## config.mk

```make
export PLATFORM = asap7
export DESIGN_NAME = add_chunked
export DESIGN_NICKNAME = d
export VERILOG_FILES = /design/src/rtl/add_chunked.sv
export SDC_FILE = /design/constraint.sdc
export NUM_CORES = 1
export LEC_CHECK = 0
export BUFFER_PORTS_ARGS = -buffer_cell BUFx2_ASAP7_75t_R
export CAP_MARGIN = 10
export CORE_ASPECT_RATIO = 0.75
export CORE_MARGIN = 2
export CORE_UTILIZATION = 34
export CORNER = TC
export CTS_BUF_LIST = BUFx2_ASAP7_75t_R
export DETAILED_ROUTE_END_ITERATION = 16
export MAX_ROUTING_LAYER = M5
export PLACE_DENSITY = 0.64
export SYNTH_ARGS = -nofsm -noshare
export SYNTH_HDL_FRONTEND = slang
export SYNTH_SLANG_ARGS = --single-unit
export TNS_END_PERCENT = 20
```

## constraint.sdc

```tcl
# times in ps, capacitances in fF
create_clock -name clk -period 760 [get_ports clk]
set_input_delay 38 -clock clk [delete_from_list [all_inputs] [get_ports clk]]
set_output_delay 38 -clock clk [all_outputs]
set_load 2 [all_outputs]
```

## src/rtl/add_chunked.sv

```systemverilog
// add_chunked: multi-cycle WIDTH-bit adder/subtractor processing CHUNK bits per cycle.
//
// Ports:
//   clk, rst_n          clock, asynchronous active-low reset
//   in_valid, in_ready  operand handshake (in_ready high only when idle)
//   a, b, sub, c_in     operands; sub=1 computes a - b - c_in
//   out_valid, out_ready result handshake (out_valid high only when done)
//   sum, c_out, ovf, zero  result, carry out (sub: 1 = no borrow), signed overflow, sum == 0
module add_chunked #(
    parameter int unsigned WIDTH = 16,
    parameter int unsigned CHUNK = 4
) (
    input  logic             clk,
    input  logic             rst_n,
    input  logic             in_valid,
    output logic             in_ready,
    input  logic [WIDTH-1:0] a,
    input  logic [WIDTH-1:0] b,
    input  logic             sub,
    input  logic             c_in,
    output logic             out_valid,
    input  logic             out_ready,
    output logic [WIDTH-1:0] sum,
    output logic             c_out,
    output logic             ovf,
    output logic             zero
);

    localparam int unsigned NCHUNK = WIDTH / CHUNK;
    localparam int unsigned KW     = (NCHUNK > 1) ? $clog2(NCHUNK) : 1;
    localparam logic [KW-1:0] KLAST = KW'(NCHUNK - 1);

    typedef enum logic [1:0] {StIdle, StRun, StDone} state_e;

    state_e           state_q, state_d;
    logic [KW-1:0]    k_q, k_d;
    logic             carry_q, carry_d;
    logic [WIDTH-1:0] a_q, a_d;
    logic [WIDTH-1:0] b_q, b_d;
    logic [WIDTH-1:0] sum_q, sum_d;
    logic             c_out_q, c_out_d;
    logic             ovf_q, ovf_d;
    logic             zero_q, zero_d;

    int unsigned      base;
    logic [CHUNK:0]   chunk_res;

    always_comb begin
        state_d   = state_q;
        k_d       = k_q;
        carry_d   = carry_q;
        a_d       = a_q;
        b_d       = b_q;
        sum_d     = sum_q;
        c_out_d   = c_out_q;
        ovf_d     = ovf_q;
        zero_d    = zero_q;

        base      = 32'(k_q) * CHUNK;
        chunk_res = {1'b0, a_q[base +: CHUNK]} + {1'b0, b_q[base +: CHUNK]}
                    + (CHUNK + 1)'(carry_q);

        unique case (state_q)
            StIdle: begin
                if (in_valid) begin
                    // Subtraction as a + ~b + ~c_in, so the carry out reads as "no borrow".
                    a_d     = a;
                    b_d     = sub ? ~b : b;
                    carry_d = sub ? ~c_in : c_in;
                    k_d     = '0;
                    sum_d   = '0;
                    state_d = StRun;
                end
            end
            StRun: begin
                sum_d[base +: CHUNK] = chunk_res[CHUNK-1:0];
                carry_d              = chunk_res[CHUNK];
                k_d                  = k_q + 1'b1;
                if (k_q == KLAST) begin
                    c_out_d = chunk_res[CHUNK];
                    // Carry into the MSB is recovered from the MSB sum bit and its operands.
                    ovf_d   = chunk_res[CHUNK]
                              ^ (a_q[WIDTH-1] ^ b_q[WIDTH-1] ^ sum_d[WIDTH-1]);
                    zero_d  = (sum_d == '0);
                    k_d     = '0;
                    state_d = StDone;
                end
            end
            StDone: begin
                if (out_ready) begin
                    state_d = StIdle;
                end
            end
            default: state_d = StIdle;
        endcase
    end

    always_ff @(posedge clk or negedge rst_n) begin
        if (!rst_n) begin
            state_q <= StIdle;
            k_q     <= '0;
            carry_q <= 1'b0;
            a_q     <= '0;
            b_q     <= '0;
            sum_q   <= '0;
            c_out_q <= 1'b0;
            ovf_q   <= 1'b0;
            zero_q  <= 1'b0;
        end else begin
            state_q <= state_d;
            k_q     <= k_d;
            carry_q <= carry_d;
            a_q     <= a_d;
            b_q     <= b_d;
            sum_q   <= sum_d;
            c_out_q <= c_out_d;
            ovf_q   <= ovf_d;
            zero_q  <= zero_d;
        end
    end

    assign in_ready  = (state_q == StIdle);
    assign out_valid = (state_q == StDone);
    assign sum       = sum_q;
    assign c_out     = c_out_q;
    assign ovf       = ovf_q;
    assign zero      = zero_q;

endmodule

```

After elaboration in Yosys (flattened, before gate mapping)
Index checks and enable logic that the tools add are counted.
{"block": "totals", "regBits": 56, "out_inout_bits": 21}
{"block": "op_classes", "add_sub_neg": 4, "n_eq_ne": 6, "shifts": 4, "mux": 14, "bitwise_logic": 5, "reduce_logical": 7}
{"operator": "$neg A4 Y34", "count": 1}
{"operator": "$shift A4 B34 Y16 const A", "count": 1}
{"operator": "$shiftx A4 B34 Y16", "count": 1}
{"operator": "$mux W16", "count": 2}
{"operator": "$pmux W16 S2", "count": 1}
{"operator": "$shiftx A16 B5 Y4", "count": 2}
{"operator": "$bwmux W16", "count": 1}
{"operator": "$logic_not A16 Y1", "count": 1}
{"operator": "$not A16 Y16", "count": 1}
{"operator": "$mux W2", "count": 5}
{"operator": "$pmux W2 S3", "count": 1}
{"operator": "$reduce_and A2 Y1", "count": 3}
{"operator": "$add A4 B4 Y5", "count": 1}
{"operator": "$add A5 B1 Y5", "count": 1}
{"operator": "$eq A2 B2 Y1 const B", "count": 2}
{"operator": "$ne A2 B2 Y1 const B", "count": 2}
{"operator": "$pmux W2 S2", "count": 1}
{"operator": "$reduce_and A3 Y1", "count": 1}
{"operator": "$xor A1 B1 Y1", "count": 3}
{"operator": "$add A2 B1 Y2 const B", "count": 1}
{"operator": "$eq A2 B1 Y1 const B", "count": 1}
{"operator": "$logic_not A2 Y1", "count": 1}
{"operator": "$mux W1", "count": 2}
{"operator": "$ne A2 B1 Y1 const B", "count": 1}
{"operator": "3 further kinds", "count": 3}

Longest topological paths before layout
Gate-level depths: netlist (run 1).
{"block": "depth", "ltp_word": 7, "mapped_depth": 19}

Least setup slack after synthesis (run 1)
OpenSTA, ideal clock, no wires.
{"block": "synth_timing", "path_type": "register -> register", "start": "register k_q[0]", "end": "register zero_q (netlist: zero)", "arrival_time_ps": 572.3, "slack_ps": 179.1, "path_stages_with_launch": 19, "n_path_buf": 5, "period_less_slack_ps": 580.9, "path_cell_list": "DFFASRHQNx1 > BUFx4f > BUFx6f > BUFx2 > BUFx2 > OA211x2 > AO21x1 > FAx1 > AO21x1 > OAI21x1 > MAJx2 > FAx1 > BUFx2 > AND2x2 > AO21x1 > AO21x1 > AO32x1 > AND4x1 > AO32x2"}
{"block": "synth_via", "elab_chain_len": 6, "elab_cells_between_ends": 11, "cone_classes": "3 x add/sub; 1 x eq/ne; 4 x shift; 1 x mux; 2 x reduce/logical"}
{"element": "start: declaration", "line_no": "36", "rtl": "logic [KW-1:0] k_q, k_d;"}
{"element": "start signal: assignment", "line_no": "111", "rtl": "k_q <= k_d;"}
{"element": "$shiftx A16 B5 Y4", "line_no": "60", "rtl": "chunk_res = {1'b0, a_q[base +: CHUNK]} + {1'b0, b_q[base +: CHUNK]}"}
{"element": "$add A4 B4 Y5", "line_no": "60"}
{"element": "$add A5 B1 Y5", "line_no": "61", "rtl": "+ (CHUNK + 1)'(carry_q);"}
{"element": "$shiftx A4 B34 Y16", "line_no": "76", "rtl": "sum_d[base +: CHUNK] = chunk_res[CHUNK-1:0];"}
{"element": "$bwmux W16", "line_no": "76"}
{"element": "$logic_not A16 Y1", "line_no": "84", "rtl": "zero_d = (sum_d == '0);"}
{"element": "end signal: assignment", "line_no": "118", "rtl": "zero_q <= zero_d;"}
{"element": "end: declaration", "line_no": "43", "rtl": "logic zero_q, zero_d;"}
Several ways; a longest one is shown, not always the timed one.
A chain may end at the register's enable or synchronous reset.

Worst setup path after layout (run 1)
Ends and elaborated chain as after synthesis.

==> metrics.md, run 1 <==
| Metric | Value |
|---|---|
| Longest Clk Path Bufs | `2` |
| Post-DRT Antenna Nets | `0` |
| LEAKAGE | `0.0363 uW` |
| VDD IR-drop max | `3.22 mV` |
| Endpoint type of the worst setup path | `flip-flop` |
| Warnings, synthesis | `1` |
| Vias | `3404` |
| Cell area after synthesis | `48.5 um^2` |
| Register area share after synthesis | `43.7%` |
| Final WL | `1050 um` |
| CTS Buf Count | `5` |
| I/O pins | `59` |
| Gr usage total | `6.43%` |
| Syn avg cell area | `0.143 um^2` |
| Crit path required time | `822 ps` |
| Post-DP HPWL | `798 um` |
| Clock Pin Slew Worst Setup and Hold Paths | `50 ps` |
| CTS tree | `done` |
| Post_cts resized | `0` |
| Final Cycle Share | `89.9%` |
| Share of post-route cells with drive strength above 1 | `35.6%` |
| Hold crit path type | `in -> reg` |
| Worst Tran Pin Value | `282 ps` |
| RSZ-0062 raised after global routing | `false` |
| Critical Path Source Type | `flip-flop` |
| Antenna Cells | `0` |
| Post-CTS setup buffers | `0` |
| Worst clock skew | `6.49 ps` |
| WP data arrival | `745 ps` |
| Yosys cell types | `32` |
| Class of the most critical setup path | `reg -> reg` |
| Via density | `6.40` |
| Vias in the first global route | `3172` |
| Die ar. | `255 um^2` |
| Cells after Synth | `340` |
| Pre-antenna DRT Iters | `4` |
| Cell row count | `37` |
| Die width | `17.8 um` |
| Final Setup Violations | `0` |
| H-tree levels | `2` |
| Clk sink count | `56` |
| Port bufs | `58` |
| Drt initial violations | `82` |
| Root buffer cell | `BUFx2` |
| Wire per inst | `1.97 um` |
| #FFs+latches synth | `56` |
| Area Growth Syn to Fin | `18.4%` |
| Fin Setup TNS | `0 ps` |
| Final Hold Slack | `3.41 ps` |
| Total congestion overflow | `0` |
| GP Congestion | `0.588` |
| Starting Density | `35.4%` |
| Die Span Y | `14.3 um` |
| Final Hold Violating Endpoints | `0` |
| Core area | `137 um^2` |
| Max_cap viols | `0` |
| Slew Viols, Final | `0` |
| DR DRC count | `0` |
| Clock Latency Late Sink | `61 ps` |
| Ys flop type | `DFFASRHQNx1` |
| Peak Freq | `1460 MHz` |
| Final #Nets | `498` |
| Largest net degree at the start of global routing | `57` |
| Power per cell area | `10900 mW/mm^2` |
| Worst-path fanout max | `17` |
| First-pass GRT wire length | `1650 um` |
| Status | `completed` |
| Slew HR | `11.9%` |
| Final Util | `41.9%` |
| FFs w/ async S/R, synth | `100%` |
| Fin crit period | `683 ps` |
| Total Power | `624 uW` |
-- flip-flops by register name (all words and copies together) (netlist names) --
| name | flops |
|---|---|
| carry_q | 1 |
| zero | 1 |
| c_out | 1 |
| ovf | 1 |
| sum | 16 |
| b_q | 16 |
| state_q | 2 |
| a_q | 16 |
| k_q | 2 |
-- path summary, 6_finish.rpt --
kind                            cells past startpoint  slack (ps)   start      end
worst max-delay path                               14          77  k_q[0]     zero
worst min-delay path                                3           3   a[15]  a_q[15]
worst max register to register                     14          77  k_q[0]     zero
worst min register to register                      1          55   c_out    c_out
max in group asynchronous                           1         676   rst_n   b_q[6]
min in group asynchronous                           1          10   rst_n      ovf
-- logic make-up (layout without fill, tap and decap cells) --
logic type,count (synthesis),after routing,synth area share (%)
compound gates,103,103,22.9
simple gates,92,92,17.1
buf+inv,62,125,7.45
flops,56,56,43.7
xor+xnor,22,22,7.27
fa+ha+maj,4,4,1.53
other cells,1,56,0.0901
-- through the flow --
| stage | instance area (um^2) | std cells | setup WS, ps |
|---|---|---|---|
| 2_1_floorplan | 50.9 | 395 | 179 |
| 3_3_place_gp | 55.9 | 510 | 89.0 |
| 3_5_place_dp | 55.9 | 510 | 81.3 |
| 4_1_cts | 57.3 | 530 | 78.1 |
| 5_1_grt | 57.5 | 532 | 50.4 |
| 6_report | 57.5 | 532 | 76.8 |
-- placed cells by master (no fill, tap or decap) --
cell type,n
AND4x1,2
OA21x2,20
BUFx3,4
XNOR2x2,14
FAx1,3
NOR2x1,19
OA211x2,12
NAND3x1,2
OAI21x1,7
AOI21x1,3
OR3x2,1
INVx1,39
INVx2,4
AO21x1,39
TIEHIx1,56
OAI22x1,16
AND3x1,10
NAND2x1,35
AO32x2,1
BUFx2,77
OR5x1,1
OR3x1,1
OR2x2,4
XOR2x2,8
INVx4,1
MAJx2,1
OR4x1,1
AO32x1,4
AND2x2,16
DFFASRHQNx1,56
AO221x1,1
-- layout make-up --
type | count | area [um^2]
timing repair buffer | 76 | 5.60
tap | 74 | 2.16
clock buffer | 5 | 0.365
tie | 56 | 2.45
sequential | 56 | 21.2
multi-input combinational | 221 | 23.6
inverter | 41 | 1.85
clock inverter | 3 | 0.175
fill | 684 | 79.5
-- Yosys cell counts, types with 3 or more instances --
| cell | count | area [um^2] |
|---|---|---|
| OAI21x1 | 7 | 0.816 |
| AND2x2 | 16 | 1.40 |
| INVx1 | 39 | 1.71 |
| BUFx2 | 17 | 1.24 |
| AND3x1 | 10 | 0.875 |
| XOR2x2 | 8 | 1.28 |
| NOR2x1 | 19 | 1.66 |
| AOI21x1 | 3 | 0.350 |
| OA211x2 | 12 | 1.40 |
| FAx1 | 3 | 0.612 |
| AO32x1 | 4 | 0.467 |
| AO21x1 | 39 | 3.41 |
| OAI22x1 | 16 | 2.33 |
| DFFASRHQNx1 | 56 | 21.2 |
| XNOR2x2 | 14 | 2.25 |
| OA21x2 | 20 | 2.04 |
| OR2x2 | 4 | 0.350 |
| NAND2x1 | 35 | 3.06 |
-- repair_timing --
item / CTS / global route
endpoints found under the hold margin: 12 / 2
setup endpoints to repair: 0 / 0
hold buffers: 12 / 2
-- layer usage --
metal	vias up	routed length, um	global-route usage, %
M1	1295	-	-
M2	1893	460	12.3
M3	185	456	8.64
M4	31	100	2.09
M5	0	32	1.25
M6	0	0	-
M7	-	0	-
-- power breakdown --
part | total, uW | switching [uW] | leakage (uW) | internal (uW)
Clock | 35.7 | 27.9 | 0.000495 | 7.85
Sequential | 175 | 36.4 | 0.00957 | 138
Combinational | 413 | 224 | 0.0262 | 189
-- critical path, cell delays in order (launching register included) --
cell,delay [ps]
DFFASRHQNx1,121
INVx2,51
OAI21x1,17
AO21x1,28
FAx1,39
AO21x1,28
OAI21x1,14
MAJx2,32
FAx1,177
AND2x2,51
AO21x1,23
AO21x1,21
AO32x1,29
AND4x1,18
AO32x2,35
(Power assumes the default switching activity.)
==> inputs of run 2 (changes only) <==
--- a/config.mk
+++ b/config.mk
@@ -9,12 +9,12 @@
 export CAP_MARGIN = 10
 export CORE_ASPECT_RATIO = 0.75
 export CORE_MARGIN = 2
-export CORE_UTILIZATION = 34
+export CORE_UTILIZATION = 59
 export CORNER = TC
 export CTS_BUF_LIST = BUFx2_ASAP7_75t_R
 export DETAILED_ROUTE_END_ITERATION = 16
 export MAX_ROUTING_LAYER = M5
-export PLACE_DENSITY = 0.64
+export PLACE_DENSITY = 0.94
 export SYNTH_ARGS = -nofsm -noshare
 export SYNTH_HDL_FRONTEND = slang
 export SYNTH_SLANG_ARGS = --single-unit
==> run 2 against run 1 <==
Net effect:
- die area down 33%
- wire length down 5.6%
- critical path depth rose by 2
- critical path type unchanged
==> metrics.md, run 2 (synthesis gave the netlist of run 1 again) <==
| Metric | Value |
|---|---|
| GP Congestion | `0.639` |
| Via density | `6.76` |
| Power per cell area | `11200 mW/mm^2` |
| Die ar. | `172 um^2` |
| Critical Path Source Type | `flip-flop` |
| Internal | `345 uW` |
| Comb power frac | `67.1%` |
| Slew Viols, Final | `0` |
| Net switching power figure | `290 uW` |
| CTS Buf Count | `5` |
| Final Setup Violations | `0` |
| Cell row count | `28` |
| Slew HR | `21.9%` |
| Core area | `78.4 um^2` |
| Clock Pin Slew Worst Setup and Hold Paths | `47 ps` |
| Clk sink count | `56` |
| Peak Freq | `1650 MHz` |
| Vias in the first global route | `3303` |
| WL M2 | `333 um` |
| Critical Path Sink | `zero` |
| Post-DP HPWL | `773 um` |
| Port bufs | `58` |
| Root buffer cell | `BUFx2` |
| Design Area, Final | `56.9 um^2` |
| Antenna Cells | `0` |
| Most frequent cells in the layout | `BUFx2, DFFASRHQNx1, TIEHIx1` |
| WP data arrival | `663 ps` |
| Crit path required time | `816 ps` |
| Post-CTS setup buffers | `0` |
| Worst R2R Path Depth | `16` |
| Worst clock skew | `6.36 ps` |
| LEAKAGE | `0.0363 uW` |
| VDD IR-drop max | `5.87 mV` |
| Placed cell area | `55.5 um^2` |
| Die width | `14.5 um` |
| Reg-to-Reg End | `zero` |
| Gr usage total | `9.22%` |
| Fin Setup TNS | `0 ps` |
| CP startpoint | `k_q[0]` |
| Fin crit period | `607 ps` |
| Vias | `3463` |
| Starting Density | `61.9%` |
| Largest net degree at the start of global routing | `57` |
| Final Hold Violating Endpoints | `0` |
| M4 wire len | `137 um` |
| Worst Tran Pin Value | `250 ps` |
| M3 wire len | `475 um` |
| Max_cap viols | `0` |
| Clk pwr share | `5.4%` |
| CTS tree | `done` |
| Final Util | `72.6%` |
| Share of post-route cells with drive strength above 1 | `35.3%` |
| Final Cycle Share | `79.8%` |
| Drt initial violations | `80` |
| Flop2flop setup slack | `153 ps` |
| Final Hold Slack | `7.11 ps` |
| Fraction of power consumed by sequential logic | `27.5%` |
| Filler Cells Inserted | `406` |
| Area Growth Syn to Fin | `17.2%` |
| Final WL | `990 um` |
| Hold crit path type | `in -> reg` |
| Class of the most critical setup path | `reg -> reg` |
| Die Span Y | `11.9 um` |
| Final #Nets | `497` |
| Most common cell after layout, fill and taps aside | `BUFx2` |
| RSZ-0062 raised after global routing | `false` |
| Worst-path fanout max | `28` |
| Sw Share | `45.7%` |
| I/O pins | `59` |
| Endpoint type of the worst setup path | `flip-flop` |
| H-tree levels | `2` |
| Longest Clk Path Bufs | `2` |
| Post-DRT Antenna Nets | `0` |
| Wire per inst | `1.93 um` |
| Total congestion overflow | `0` |
| Clock Latency Late Sink | `58 ps` |
| Worst r2r src | `k_q[0]` |
| Status | `completed` |
| DR DRC count | `0` |
| Pre-antenna DRT Iters | `4` |
| First-pass GRT wire length | `1610 um` |
[run 2: cell types whose count changed in the layout (fill, tap and decap cells not counted), sizes merged]
cell  delta
INV      -2
[run 2: critical path: stages (launching register included)]
cell and delay, ps:
DFFASRHQNx1 117, BUFx6f 49, NAND2x1 13, OA211x2 36
AO21x1 28, FAx1 40, AO21x1 29, OAI21x1 13
MAJx2 31, FAx1 56, BUFx3 32, AND2x2 25
AO21x1 23, AO21x1 20, AO32x1 29, AND4x1 17
AO32x2 36
[run 2: timing repair]
action	CTS	global route
setup endpoints to repair	0	0
gates resized for setup	0	0
endpoints found under the hold margin	12	0
hold buffers	12	0
[run 2: layout make-up]
cell class / instances / area [um^2] / share of cell area, %
Multi-Input combinational cell: 221 / 23.6 / 41.6
Inverter: 41 / 1.85 / 3.25
Tap cell: 56 / 1.63 / 2.87
Clock inverter: 1 / 0.0583 / 0.102
Clock buffer: 6 / 0.437 / 0.769
Timing Repair Buffer: 75 / 5.60 / 9.84
Tie cell: 56 / 2.45 / 4.30
Sequential cell: 56 / 21.2 / 37.3
[run 2: metrics by stage]
stage | setup WS (ps) | power [uW] | instances
floorplan | 179 | 543 | 395
global placement | 182 | 589 | 493
detailed placement | 168 | 600 | 493
CTS | 162 | 632 | 512
global route | 139 | 657 | 512
finish | 153 | 635 | 512
[run 2: worst min-delay path by stage]
stage	startpoint	end	cells past startpoint
2_1_floorplan	rst_n	a_q[0]	0
3_3_place_gp	sum[6]	sum[6]	1
3_5_place_dp	carry_q	carry_q	1
4_1_cts	a[12]	a_q[12]	3
5_1_grt	a[15]	a_q[15]	3
6_report	a[15]	a_q[15]	3
[run 2: per-layer routing]
metal  vias to the layer above  share of wire [%]  track usage (%)
M7                           -                  0                -
M6                           0                  0                -
M5                           0                4.3             1.93
M4                          42                 14             2.62
M3                         295                 48             14.0
M2                        1834                 34             16.0
M1                        1292                  -                -
[run 2: power groups by stage]
stage	Combinational (uW)	Clock (uW)	Sequential (uW)
after floorplan	375	0	167
after global placement	412	0	177
after detailed placement	422	0	178
after CTS	424	34.0	175
after global routing	444	36.0	177
final	426	34.2	174
